File: src/rtl/idli_sqi_resp_m.sv
// SQI responder: decodes a 2-nibble command and 4-nibble address, then streams
// 16-bit words to or from a synchronous memory, LS nibble first.
module idli_sqi_resp_m (
  input  logic        i_resp_sck,
  input  logic        i_ctrl_rst_n,
  input  logic        i_resp_cs_n,
  input  logic [3:0]  i_resp_sio,
  output logic [3:0]  o_resp_sio,
  output logic        o_resp_sio_oe,
  output logic [15:0] o_resp_mem_addr,
  output logic        o_resp_mem_rd_en,
  input  logic [15:0] i_resp_mem_rdata,
  output logic        o_resp_mem_wr_en,
  output logic [15:0] o_resp_mem_wdata
);

  typedef enum logic [2:0] {
    CMD    = 3'd0,
    ADDR   = 3'd1,
    DUMMY  = 3'd2,
    RDATA  = 3'd3,
    WDATA  = 3'd4,
    IGNORE = 3'd5
  } state_t;

  state_t      state_q;
  logic [1:0]  cnt_q;
  logic        is_rd_q;
  logic [3:0]  cmd_hi_q;
  logic [15:0] addr_q;
  logic [11:0] wcap_q;
  logic [15:0] rshift_q;
  logic [3:0]  sio_q;
  logic        oe_q;

  // Strobes are combinational so the memory sees them on the same edge that
  // the responder consumes the corresponding nibble.
  assign o_resp_mem_rd_en = ~i_resp_cs_n &
                            (((state_q == DUMMY) && (cnt_q == 2'd0)) ||
                             ((state_q == RDATA) && (cnt_q == 2'd2)));
  assign o_resp_mem_wr_en = ~i_resp_cs_n & (state_q == WDATA) & (cnt_q == 2'd3);
  assign o_resp_mem_wdata = {i_resp_sio, wcap_q};
  assign o_resp_mem_addr  = addr_q;
  assign o_resp_sio       = sio_q;
  assign o_resp_sio_oe    = oe_q & ~i_resp_cs_n;

  always_ff @(posedge i_resp_sck or negedge i_ctrl_rst_n) begin
    if (!i_ctrl_rst_n) begin
      state_q  <= CMD;
      cnt_q    <= '0;
      is_rd_q  <= 1'b0;
      cmd_hi_q <= '0;
      addr_q   <= '0;
      wcap_q   <= '0;
      rshift_q <= '0;
    end else if (i_resp_cs_n) begin
      state_q <= CMD;
      cnt_q   <= '0;
    end else begin
      cnt_q <= cnt_q + 2'd1;
      case (state_q)
        CMD: begin
          cmd_hi_q <= i_resp_sio;
          if (cnt_q == 2'd1) begin
            cnt_q <= '0;
            case ({cmd_hi_q, i_resp_sio})
              8'h02: begin
                state_q <= ADDR;
                is_rd_q <= 1'b0;
              end
              8'h03: begin
                state_q <= ADDR;
                is_rd_q <= 1'b1;
              end
              default: state_q <= IGNORE;
            endcase
          end
        end
        ADDR: begin
          addr_q <= {addr_q[11:0], i_resp_sio};
          if (cnt_q == 2'd3) state_q <= is_rd_q ? DUMMY : WDATA;
        end
        DUMMY: begin
          if (cnt_q == 2'd1) begin
            rshift_q <= i_resp_mem_rdata;
            addr_q   <= addr_q + 16'd1;
            state_q  <= RDATA;
            cnt_q    <= '0;
          end
        end
        RDATA: begin
          // Reload on the 4th nibble so the next word follows with no gap.
          if (cnt_q == 2'd3) begin
            rshift_q <= i_resp_mem_rdata;
            addr_q   <= addr_q + 16'd1;
          end else begin
            rshift_q <= {4'h0, rshift_q[15:4]};
          end
        end
        WDATA: begin
          wcap_q <= {i_resp_sio, wcap_q[11:4]};
          if (cnt_q == 2'd3) addr_q <= addr_q + 16'd1;
        end
        IGNORE: ;
        default: state_q <= CMD;
      endcase
    end
  end

  always_ff @(negedge i_resp_sck or negedge i_ctrl_rst_n) begin
    if (!i_ctrl_rst_n) begin
      sio_q <= '0;
      oe_q  <= 1'b0;
    end else if (state_q == RDATA) begin
      sio_q <= rshift_q[3:0];
      oe_q  <= 1'b1;
    end else begin
      oe_q  <= 1'b0;
    end
  end

endmodule

File: config.mk
export PLATFORM = asap7
export DESIGN_NAME = idli_sqi_resp_m
export DESIGN_NICKNAME = d
export VERILOG_FILES = /design/src/rtl/idli_sqi_resp_m.sv
export SDC_FILE = /design/constraint.sdc
export NUM_CORES = 1
export LEC_CHECK = 0
export BUFFER_PORTS_ARGS = -buffer_cell BUFx2_ASAP7_75t_R
export CAP_MARGIN = 25
export CORE_AREA = 1 1 11.5 11.7
export CORNER = BC
export CTS_BUF_LIST = BUFx8_ASAP7_75t_R
export CTS_CLUSTER_SIZE = 10
export DETAILED_ROUTE_END_ITERATION = 12
export DIE_AREA = 0 0 12.5 12.7
export GPL_ROUTABILITY_DRIVEN = 0
export HOLD_SLACK_MARGIN = 12.0
export MAX_ROUTING_LAYER = M5
export PLACE_DENSITY_LB_ADDON = 0.15
export REMOVE_ABC_BUFFERS = 1
export SKIP_CTS_REPAIR_TIMING = 1
export SKIP_LAST_GASP = 1
export SYNTH_ARGS = -nofsm -noshare
export SYNTH_HDL_FRONTEND = slang
export SYNTH_SLANG_ARGS = --single-unit
File: constraint.sdc
# times in ps, capacitances in fF
create_clock -name i_resp_sck -period 450 [get_ports i_resp_sck]
set_input_delay 135 -clock i_resp_sck [delete_from_list [all_inputs] [get_ports i_resp_sck]]
set_output_delay 135 -clock i_resp_sck [all_outputs]
set_load 1 [all_outputs]
; After elaboration in Yosys (flattened, before gate mapping)
; Index checks and enable logic that the tools add are counted.
[word_totals]
input_bits = 23
regBits = 59
[classes]
muxes = 18
add_sub_neg = 2
bitwise = 5
reduce_logical = 18
n_eq_ne = 16
[op_table]
columns = op, count
row1 = 16-bit two-way mux, 4
row2 = 16-bit case mux with 3 select lines, 1
row3 = 16-bit case mux with 2 select lines, 1
row4 = 3-bit two-way mux, 6
row5 = 16-bit by 1-bit adder with 16-bit output (second input constant), 1
row6 = 8-bit by 2-bit == test with 1-bit output (second input constant), 2
row7 = 3-bit case mux with 4 select lines, 1
row8 = 4-bit AND reduction, 3
row9 = 3-bit by 2-bit == test with 1-bit output (second input constant), 2
row10 = 3-bit == test (second input constant), 2
row11 = 2-bit two-way mux, 3
row12 = 2-bit by 1-bit inequality test with 1-bit output (second input constant), 3
row13 = 3-bit inequality test (second input constant), 2
row14 = 2-bit OR reduction, 3
row15 = 1-bit AND, 4
row16 = 2-bit == test (second input constant), 2
row17 = 2-bit AND reduction, 2
row18 = 2-bit nonzero test, 2
row19 = 3-bit by 1-bit == test with 1-bit output (second input constant), 1
row20 = 3-bit logical NOT, 1
row21 = 3-bit by 2-bit inequality test with 1-bit output (second input constant), 1
row22 = 3-bit AND reduction, 1
row23 = 3-bit nonzero test, 1
row24 = 3-bit OR reduction, 1
row25 = other kinds (8), 9

; Longest topological paths before layout
; Gate-level depths: netlist of the first run.
[logic_depth]
ltp_word = 6
mapped_depth = 8
mapped_depth_nobuf = 5

==> impl_metrics.toml, run 1 <==
[status]
status = "complete, but fails checks"
violations = "setup timing"

[power_and_ir_drop]
peakVddDrop_mv = 5.973
p_leak_nw = 29.70
power.density_mw_per_mm2 = 12210

[layout]
drive_gt1_share_pct = 30.60
area_growth_pct = 20.73
multi_input_area_sq_um = 21.39
seq_area_sq_um = 22.37
fillers = 645
utilization_pct = 53.16
nets = 482
final_cell_mix = "DFFASRHQNx1, TIEHIx1, BUFx2"
stdcell_area_sq_um = 58.33
n_antenna_cell = 0

[floorplan]
die_height_microns = 12.70
initial_utilization_pct = 44.03
rows = 39
num_io_pins = 62
fp.dieArea_sq_um = 158.8
fp.coreArea_sq_um = 109.7
die_width_microns = 12.50

[critical_path]
slowest_delay_ps = 39
ff2ff_setup_slack_ps = 67
path_buf_inv = 1
crit_family = "flip-flops"
crit_slowest_cell = "DFFASRHQNx1"
rr_startpoint = "state_q[1]"
worstPathCellList = "NOR2x1 -> BUFx3"
end_kind = "output port"
crit_required_ps = 315
crit_arrival_ps = 334
crit_fanout = 1
start_kind = "flip-flop"
crit_type = "reg2out"
r2r-end = "o_resp_sio[0]"
r2r.worst_path.cells = 3

[yosys]
ys_types = 32
synth_area_leader_cell = "DFFASRHQNx1"
synth_area_per_cell_sq_um = 0.1401
ys_seq_area_share_pct = 46.29
yosysWarnings = 1
synth_area_sq_um = 48.32
synth.area.top_cells = "DFFASRHQNx1, NAND2x1, OA21x2"
ys_ff_latch = 59
syn_inst = 345
synth_top_area_share_pct = 46.29

[drt]
vias_per_cell = 6.574
drc = 0
first_iter_violations = 106
first_pass_iters = 4
wire_per_inst_microns = 1.751
drt-total-wl_microns = 949
vias = 3563
drtAntennaViolNets = 0

[hold_path]
min_path_cells = 1
worstHoldPathType = "reg2reg"
hp-start = "rshift_q[6]"
hold_end = "rshift_q[6]"

[sta]
hold_viol = 0
fin_ws_ps = -19.29
clock_skew_ps = 7.023
setup_tns_ps = -90.06
tightest_slew_ps = 150.5
setup_viol = 5
rsz0062_at_grt = "true"
relSlewSlack_pct = 52.97
slew_violations = 0

[place]
portBuffers = 61
placed_area_sq_um = 55.71
dp_hpwl_microns = 657.6

[grt]
grt_usage_pct = 10.01
grt_first_pass_wirelength_microns = 1596
grt_max_degree = 55
grt_pass1_vias = 3474
grt_overflow = 0

[clock_network]
cts_tree = "done"
cts_made_buffers = 9
cts_max_level = 3
clockRootBuffer = "BUFx8"
insertion_delay_ps = 44
clockBufferDepth = 2
path_clk_slew_ps = 10
cts_sinks = 59

[flow_run]
cap_violations = 0
==> state kept, by name, summed over array words and instances, names as in the netlist <==
name	flops
o_resp_sio	4
rshift_q	16
wcap_q	12
o_resp_mem_addr	16
cmd_hi_q	4
oe_q	1
state_q	3
is_rd_q	1
cnt_q	2
==> worst max-delay path by stage <==
stage / startpoint / endpoint / slack (ps) / depth (start not counted)
after global placement: oe_q / o_resp_sio_oe / 29 / 2
final: oe_q / o_resp_sio_oe / -19 / 2
after floorplan: oe_q / o_resp_sio_oe / 42 / 1
after CTS: oe_q / o_resp_sio_oe / -21 / 2
after global routing: oe_q / o_resp_sio_oe / -24 / 2
after detailed placement: oe_q / o_resp_sio_oe / 28 / 2
==> logic make-up after synthesis <==
logic type	share of synthesized area, %
compound gates	23.39
buf+inv	9.354
other cells	0.09053
flops	46.29
xor+xnor	0.3621
simple gates	20.52
==> per-layer routing <==
layer  wire, microns  track usage [%]  vias up
M7                 0                -        -
M6                 0                -        0
M5                33            2.653        0
M4                84            2.771       50
M3               460            15.11      190
M2               372            17.27     1971
M1                 -                -     1352
==> power by group <==
group,internal [W],leakage [nW],switching [W]
registers,0.000247,6.77,0.0000477
logic,0.000117,21.1,0.000111
clock network,0.000107,1.82,0.0000830
==> area by class of cell <==
class | count | area share [%]
Sequential cell | 59 | 38.34
Multi-Input combinational cell | 209 | 36.67
Timing Repair Buffer | 70 | 9.098
Tie cell | 59 | 4.424
Tap cell | 78 | 3.899
Inverter | 46 | 3.574
Clock buffer | 10 | 2.999
Clock inverter | 11 | 0.9997
==> cells in the mapped netlist, drive strengths merged <==
cell        n
OR4        12
AOI21      15
NOR2       14
OR3        23
NAND2      28
AO21       16
BUF        29
OA21       23
AO32        3
DFFASRHQN  59
AOI22       3
AND3        6
OAI21       7
OR5         5
AOI221      1
TIEHI       1
OAI22       1
AO22       16
AND4        5
OA211      15
XNOR2       1
OR2         1
AND2       13
AND5        1
INV        47
==> metrics by stage <==
step	hold WS (ps)	cells	total power, W	worst slack [ps]
2_1_floorplan	37.17	374	0.0004514	42.34
3_3_place_gp	38.55	519	0.0005228	28.67
3_5_place_dp	38.89	519	0.0005251	28.37
4_1_cts	39.15	539	0.0007119	-21.42
5_1_grt	40.55	542	0.0007405	-23.65
6_report	38.79	542	0.0007120	-19.29
No activity file was read; power rests on OpenSTA's default activity.
==> run 2: changes to the inputs <==
--- a/config.mk
+++ b/config.mk
@@ -7,17 +7,18 @@
 export LEC_CHECK = 0
 export BUFFER_PORTS_ARGS = -buffer_cell BUFx2_ASAP7_75t_R
 export CAP_MARGIN = 25
-export CORE_AREA = 1 1 11.5 11.7
+export CORE_AREA = 1 1 13.1 10.3
 export CORNER = BC
 export CTS_BUF_LIST = BUFx8_ASAP7_75t_R
 export CTS_CLUSTER_SIZE = 10
 export DETAILED_ROUTE_END_ITERATION = 12
-export DIE_AREA = 0 0 12.5 12.7
+export DIE_AREA = 0 0 14.1 11.3
 export GPL_ROUTABILITY_DRIVEN = 0
 export HOLD_SLACK_MARGIN = 12.0
 export MAX_ROUTING_LAYER = M5
 export PLACE_DENSITY_LB_ADDON = 0.15
 export REMOVE_ABC_BUFFERS = 1
+export SETUP_SLACK_MARGIN = 15.0
 export SKIP_CTS_REPAIR_TIMING = 1
 export SKIP_LAST_GASP = 1
 export SYNTH_ARGS = -nofsm -noshare
==> run 2 against run 1 <==
Net effect: the flow still finishes with violations (setup timing); non-clock buffer count shrank 2; sequential share of layout area increased by 0.30 points; count of clock-buffer cells in the layout did not move; critical endpoint unchanged; global-route usage down 0.10 points; first-iteration DRC count shrank 14%; final area shrank 0.77%; sequential power hardly changed; core utilization down 0.79 points; combinational power about the same; critical path type unchanged; power decreased by 0.65%; cell count decreased by 2.2%; largest cell class unchanged.
==> impl_metrics.toml, run 2 (synthesized netlist as in run 1, its figures left out) <==
[clock_network]
cts_tree = "done"
insertion_delay_ps = 44
clockBufferDepth = 2
cts_made_buffers = 9
cts_sinks = 59
clockRootBuffer = "BUFx8"
cts_max_level = 3
path_clk_slew_ps = 11

[hold_path]
hp-start = "rshift_q[10]"
min_path_cells = 1
hold_end = "rshift_q[10]"
worstHoldPathType = "reg2reg"

[critical_path]
crit_required_ps = 315
r2r.worst_path.cells = 3
path_buf_inv = 1
crit_type = "reg2out"
end_kind = "output port"
start_kind = "flip-flop"
r2r-end = "o_resp_sio[0]"
crit_slowest_cell = "DFFASRHQNx1"
worstPathCellList = "NOR2x1 -> BUFx3"
crit_family = "flip-flops"
crit_arrival_ps = 334
slowest_delay_ps = 39
rr_startpoint = "state_q[1]"
ff2ff_setup_slack_ps = 66
crit_fanout = 1

[power_and_ir_drop]
combinationalPowerShare_pct = 31.6
p_sw_share_pct = 33.79
p_sw_w = 0.0002390
power_frac_clock_pct = 26.8
power.density_mw_per_mm2 = 12220
finalPower_w = 0.0007074
p_leak_nw = 29.51
p_seq_share_pct = 41.6
p_int_w = 0.0004683
peakVddDrop_mv = 2.327

[floorplan]
fp.dieArea_sq_um = 159.3
rows = 34
num_io_pins = 62
initial_utilization_pct = 43.71
die_width_microns = 14.10
die_height_microns = 11.30
fp.coreArea_sq_um = 110.5

[sta]
slew_violations = 0
clock_skew_ps = 7.329
rsz0062_at_grt = "true"
setup_viol = 5
fin_ws_ps = -19.44
tightest_slew_ps = 147.1
setup_tns_ps = -91.88
hold_viol = 0
relSlewSlack_pct = 54.02

[grt]
grt_overflow = 0
grt_first_pass_wirelength_microns = 1542
grt_usage_pct = 9.914
grt_max_degree = 32
grt_pass1_vias = 3293

[layout]
stdcell_area_sq_um = 57.88
nets = 480
n_antenna_cell = 0
drive_gt1_share_pct = 30.09
area_growth_pct = 19.80
final_cell_mix = "DFFASRHQNx1, TIEHIx1, BUFx2"
instances_no_fill = 530
fillers = 607

[status]
violations = "setup timing"
status = "complete, but fails checks"

[flow_run]
cap_violations = 0

[drt]
drc = 0
drtAntennaViolNets = 0
vias = 3540
vias_per_cell = 6.679
first_iter_violations = 91
drt-total-wl_microns = 949
first_pass_iters = 4
wire_per_inst_microns = 1.791

[place]
dp.cells = 510
dp_hpwl_microns = 665.6
portBuffers = 61
placed_area_sq_um = 55.51
place_ws_ps = 28.09
==> run 2: power by group through the flow <==
stage | Clock (W) | Sequential [W] | Combinational, W
2_1_floorplan | 0.00000394 | 0.000295 | 0.000152
3_3_place_gp | 0.00000394 | 0.000297 | 0.000222
3_5_place_dp | 0.00000394 | 0.000297 | 0.000223
4_1_cts | 0.000192 | 0.000294 | 0.000224
5_1_grt | 0.000200 | 0.000297 | 0.000238
6_report | 0.000189 | 0.000294 | 0.000224
==> run 2: area by class of cell <==
cell class / count / area, sq um / area share (%)
multi-input combinational: 209 / 21.39 / 36.95
inverter: 46 / 2.085 / 3.602
sequential: 59 / 22.37 / 38.64
clock inverter: 11 / 0.5978 / 1.033
clock buffer: 10 / 1.750 / 3.023
tap: 68 / 1.983 / 3.426
tie: 59 / 2.581 / 4.458
timing repair buffer: 68 / 5.132 / 8.866
==> run 2: worst max-delay path by stage <==
| stage | start | end | slack, ps | cells past startpoint |
|---|---|---|---|---|
| floorplan | oe_q | o_resp_sio_oe | 42 | 1 |
| global placement | oe_q | o_resp_sio_oe | 28 | 2 |
| detailed placement | oe_q | o_resp_sio_oe | 28 | 2 |
| CTS | oe_q | o_resp_sio_oe | -22 | 2 |
| global route | o_resp_sio[2] | o_resp_sio[2] | -25 | 2 |
| finish | oe_q | o_resp_sio_oe | -19 | 2 |
==> run 2: per-stage QoR <==
| step | util (%) | hold slack [ps] |
|---|---|---|
| after detailed placement | 50.21 | 38.94 |
| after global routing | 52.36 | 39.89 |
| after global placement | 50.21 | 38.56 |
| after floorplan | - | 37.17 |
| after CTS | 52.29 | 39.21 |
| final | 52.36 | 38.72 |
==> run 2: routing by layer <==
layer  track usage (%)  vias up  routed length, microns
M1                   -     1348                       -
M2               18.39     1945                     390
M3               13.65      201                     429
M4               2.733       46                      84
M5               2.776        0                      44
M6                   -        0                       0
M7                   -        -                       0
==> run 3: changes to the inputs <==
--- a/config.mk
+++ b/config.mk
@@ -5,14 +5,15 @@
 export SDC_FILE = /design/constraint.sdc
 export NUM_CORES = 1
 export LEC_CHECK = 0
+export ABC_AREA = 1
 export BUFFER_PORTS_ARGS = -buffer_cell BUFx2_ASAP7_75t_R
 export CAP_MARGIN = 25
-export CORE_AREA = 1 1 13.1 10.3
+export CORE_AREA = 0.8 0.8 14.1 11
 export CORNER = BC
 export CTS_BUF_LIST = BUFx8_ASAP7_75t_R
 export CTS_CLUSTER_SIZE = 10
 export DETAILED_ROUTE_END_ITERATION = 12
-export DIE_AREA = 0 0 14.1 11.3
+export DIE_AREA = 0 0 14.9 11.8
 export GPL_ROUTABILITY_DRIVEN = 0
 export HOLD_SLACK_MARGIN = 12.0
 export MAX_ROUTING_LAYER = M5
==> run 3 against run 2 <==
Net effect: the flow still finishes with violations (setup timing); clock skew decreased by 0.37 ps; power increased by 74%; wire length increased by 5.5%; non-clock buffer count increased by 1; synthesized cell count increased by 23%; count of clock-buffer cells in the layout decreased by 1; via count increased by 6.9%; clock power about the same; global-route usage decreased by 0.21 points; register-to-register slack improved by 40 ps; area after synthesis increased by 20%; critical path type unchanged; critical endpoint unchanged; largest cell class is now multi-input combinational cells; largest power group is now combinational cells.
==> impl_metrics.toml, run 3 <==
[sta]
hold_ws_ps = 39.19
slew_violations = 0
rsz0062_at_grt = "true"
setup_viol = 5
fin_ws_ps = -20.60
tightest_slew_ps = 151.3
clock_skew_ps = 6.954
hold_viol = 0
relSlewSlack_pct = 52.72
setup_tns_ps = -94.58

[critical_path]
slowest_delay_ps = 39
crit_family = "flip-flops"
crit_required_ps = 315
crit_type = "reg2out"
crit_slowest_cell = "DFFASRHQNx1"
start_kind = "flip-flop"
end_kind = "output port"
rr_startpoint = "state_q[2]"
crit_arrival_ps = 336
r2r.worst_path.cells = 3
crit_fanout = 1
worstPathCellList = "NOR2x1 -> BUFx3"
path_buf_inv = 1
ff2ff_setup_slack_ps = 106
r2r-end = "oe_q"

[yosys]
yosysWarnings = 1
synth_ff_type = "DFFASRHQNx1"
synth_area_leader_cell = "DFFASRHQNx1"
ys_ff_latch = 59
ys_seq_area_share_pct = 38.56
ys_types = 26
synth_top_area_share_pct = 38.56
synth_commonest_cells = "NOR2x1, DFFASRHQNx1, NAND2x1"
syn_inst = 424
synth_area_per_cell_sq_um = 0.1368
synth_area_sq_um = 58.00
synth.most_common_cell = "NOR2x1"
synth.area.top_cells = "DFFASRHQNx1, NOR2x1, NAND2x1"
synth-async-reset-ratio_pct = 100.0

[status]
violations = "setup timing"
status = "complete, but fails checks"

[place]
dp_hpwl_microns = 760.8
placed_area_sq_um = 64.88
portBuffers = 61

[clock_network]
cts_made_buffers = 9
path_clk_slew_ps = 11
cts_tree = "done"
cts_sinks = 59
insertion_delay_ps = 45
clockRootBuffer = "BUFx8"
clockBufferDepth = 2
cts_max_level = 3

[power_and_ir_drop]
combinationalPowerShare_pct = 52.1
p_leak_nw = 33.64
p_sw_w = 0.0005438
finalPower_w = 0.001233
power.density_mw_per_mm2 = 18300
p_int_w = 0.0006895
power_frac_clock_pct = 15.2
peakVddDrop_mv = 3.780
p_sw_share_pct = 44.09
p_seq_share_pct = 32.7

[drt]
vias_per_cell = 6.054
wire_per_inst_microns = 1.602
drc = 0
vias = 3784
first_iter_violations = 62
first_pass_iters = 3
drtAntennaViolNets = 0
drt-total-wl_microns = 1001

[floorplan]
fp.coreArea_sq_um = 132.7
initial_utilization_pct = 43.70
num_io_pins = 62
die_width_microns = 14.90
fp.dieArea_sq_um = 175.8
rows = 37
die_height_microns = 11.80

[hold_path]
hold_end = "rshift_q[12]"
min_path_cells = 1
worstHoldPathType = "reg2reg"
hp-start = "rshift_q[12]"

[layout]
utilization_pct = 50.78
nets = 569
final_cell_mix = "NOR2x1, NAND2x1, DFFASRHQNx1, TIEHIx1, BUFx2"
fillers = 743
stdcell_area_sq_um = 67.39
final_common_cell = "NOR2x1"
area_growth_pct = 16.19
drive_gt1_share_pct = 28.49
n_antenna_cell = 0

[grt]
grt_pass1_vias = 3533
grt_max_degree = 29
grt_overflow = 0
grt_first_pass_wirelength_microns = 1662
grt_usage_pct = 9.703

[flow_run]
cap_violations = 0
run 3: cell types whose count changed after synthesis, moves of 7 or more:
cell     delta
AO21x1     +23
NAND2x2    +18
NAND2x1    +31
INVx2       +8
NOR2x1     +54
OA211x2    -15
OR4x1       -7
OAI21x1    +24
NOR2x2     +11
OR3x1      -22
OA21x2      -9
BUFx2       -9
AO22x1     -16
run 3: power by group through the flow:
stage                      clock [W]  combinational [W]  sequential [W]
final                       0.000188           0.000642        0.000404
after global routing        0.000199           0.000676        0.000411
after CTS                   0.000192           0.000640        0.000405
after detailed placement  0.00000394           0.000639        0.000408
after global placement    0.00000394           0.000632        0.000408
after floorplan           0.00000394           0.000511        0.000418
run 3: layout make-up:
class | count | area, sq um | share of cell area, %
Clock buffer | 9 | 1.575 | 2.337
Clock inverter | 12 | 0.7290 | 1.082
Inverter | 52 | 2.537 | 3.765
Multi-Input combinational cell | 291 | 30.22 | 44.85
Sequential cell | 59 | 22.37 | 33.19
Tap cell | 74 | 2.158 | 3.202
Tie cell | 59 | 2.581 | 3.830
Timing Repair Buffer | 69 | 5.220 | 7.746
run 3: through the flow:
| step | cells | worst slack [ps] |
|---|---|---|
| final | 625 | -20.60 |
| after CTS | 623 | -23.30 |
| after detailed placement | 603 | 27.91 |
| after global routing | 625 | -25.81 |
| after floorplan | 462 | 42.34 |
| after global placement | 603 | 27.83 |
run 3: cells by family after synthesis:
logic type / Yosys count / share of synthesized area (%)
other: 1 / 0.07541
AO/OA/AOI/OAI: 100 / 17.70
AND/OR/NAND/NOR: 185 / 32.76
flip-flops: 59 / 38.56
buffers and inverters: 73 / 9.251
XOR/XNOR: 6 / 1.659
run 3: worst reg2reg max path: stages, from the launching register on:
cell and delay, ps:
DFFASRHQNx1 48, BUFx3 29, INVx4 17, NOR3x1 15
run 3: worst max path at each step:
stage,start,end,slack [ps],cells after the start
2_1_floorplan,oe_q,o_resp_sio_oe,42,1
3_3_place_gp,oe_q,o_resp_sio_oe,28,2
3_5_place_dp,oe_q,o_resp_sio_oe,28,2
4_1_cts,oe_q,o_resp_sio_oe,-23,2
5_1_grt,oe_q,o_resp_sio_oe,-26,2
6_report,oe_q,o_resp_sio_oe,-21,2
run 3: per-layer routing:
| metal | vias to the layer above | track usage (%) | wire (microns) |
|---|---|---|---|
| M4 | 38 | 2.619 | 60 |
| M3 | 150 | 13.08 | 437 |
| M2 | 2087 | 18.41 | 466 |
| M1 | 1509 | - | - |
| M7 | - | - | 0 |
| M6 | 0 | - | 0 |
| M5 | 0 | 2.635 | 36 |
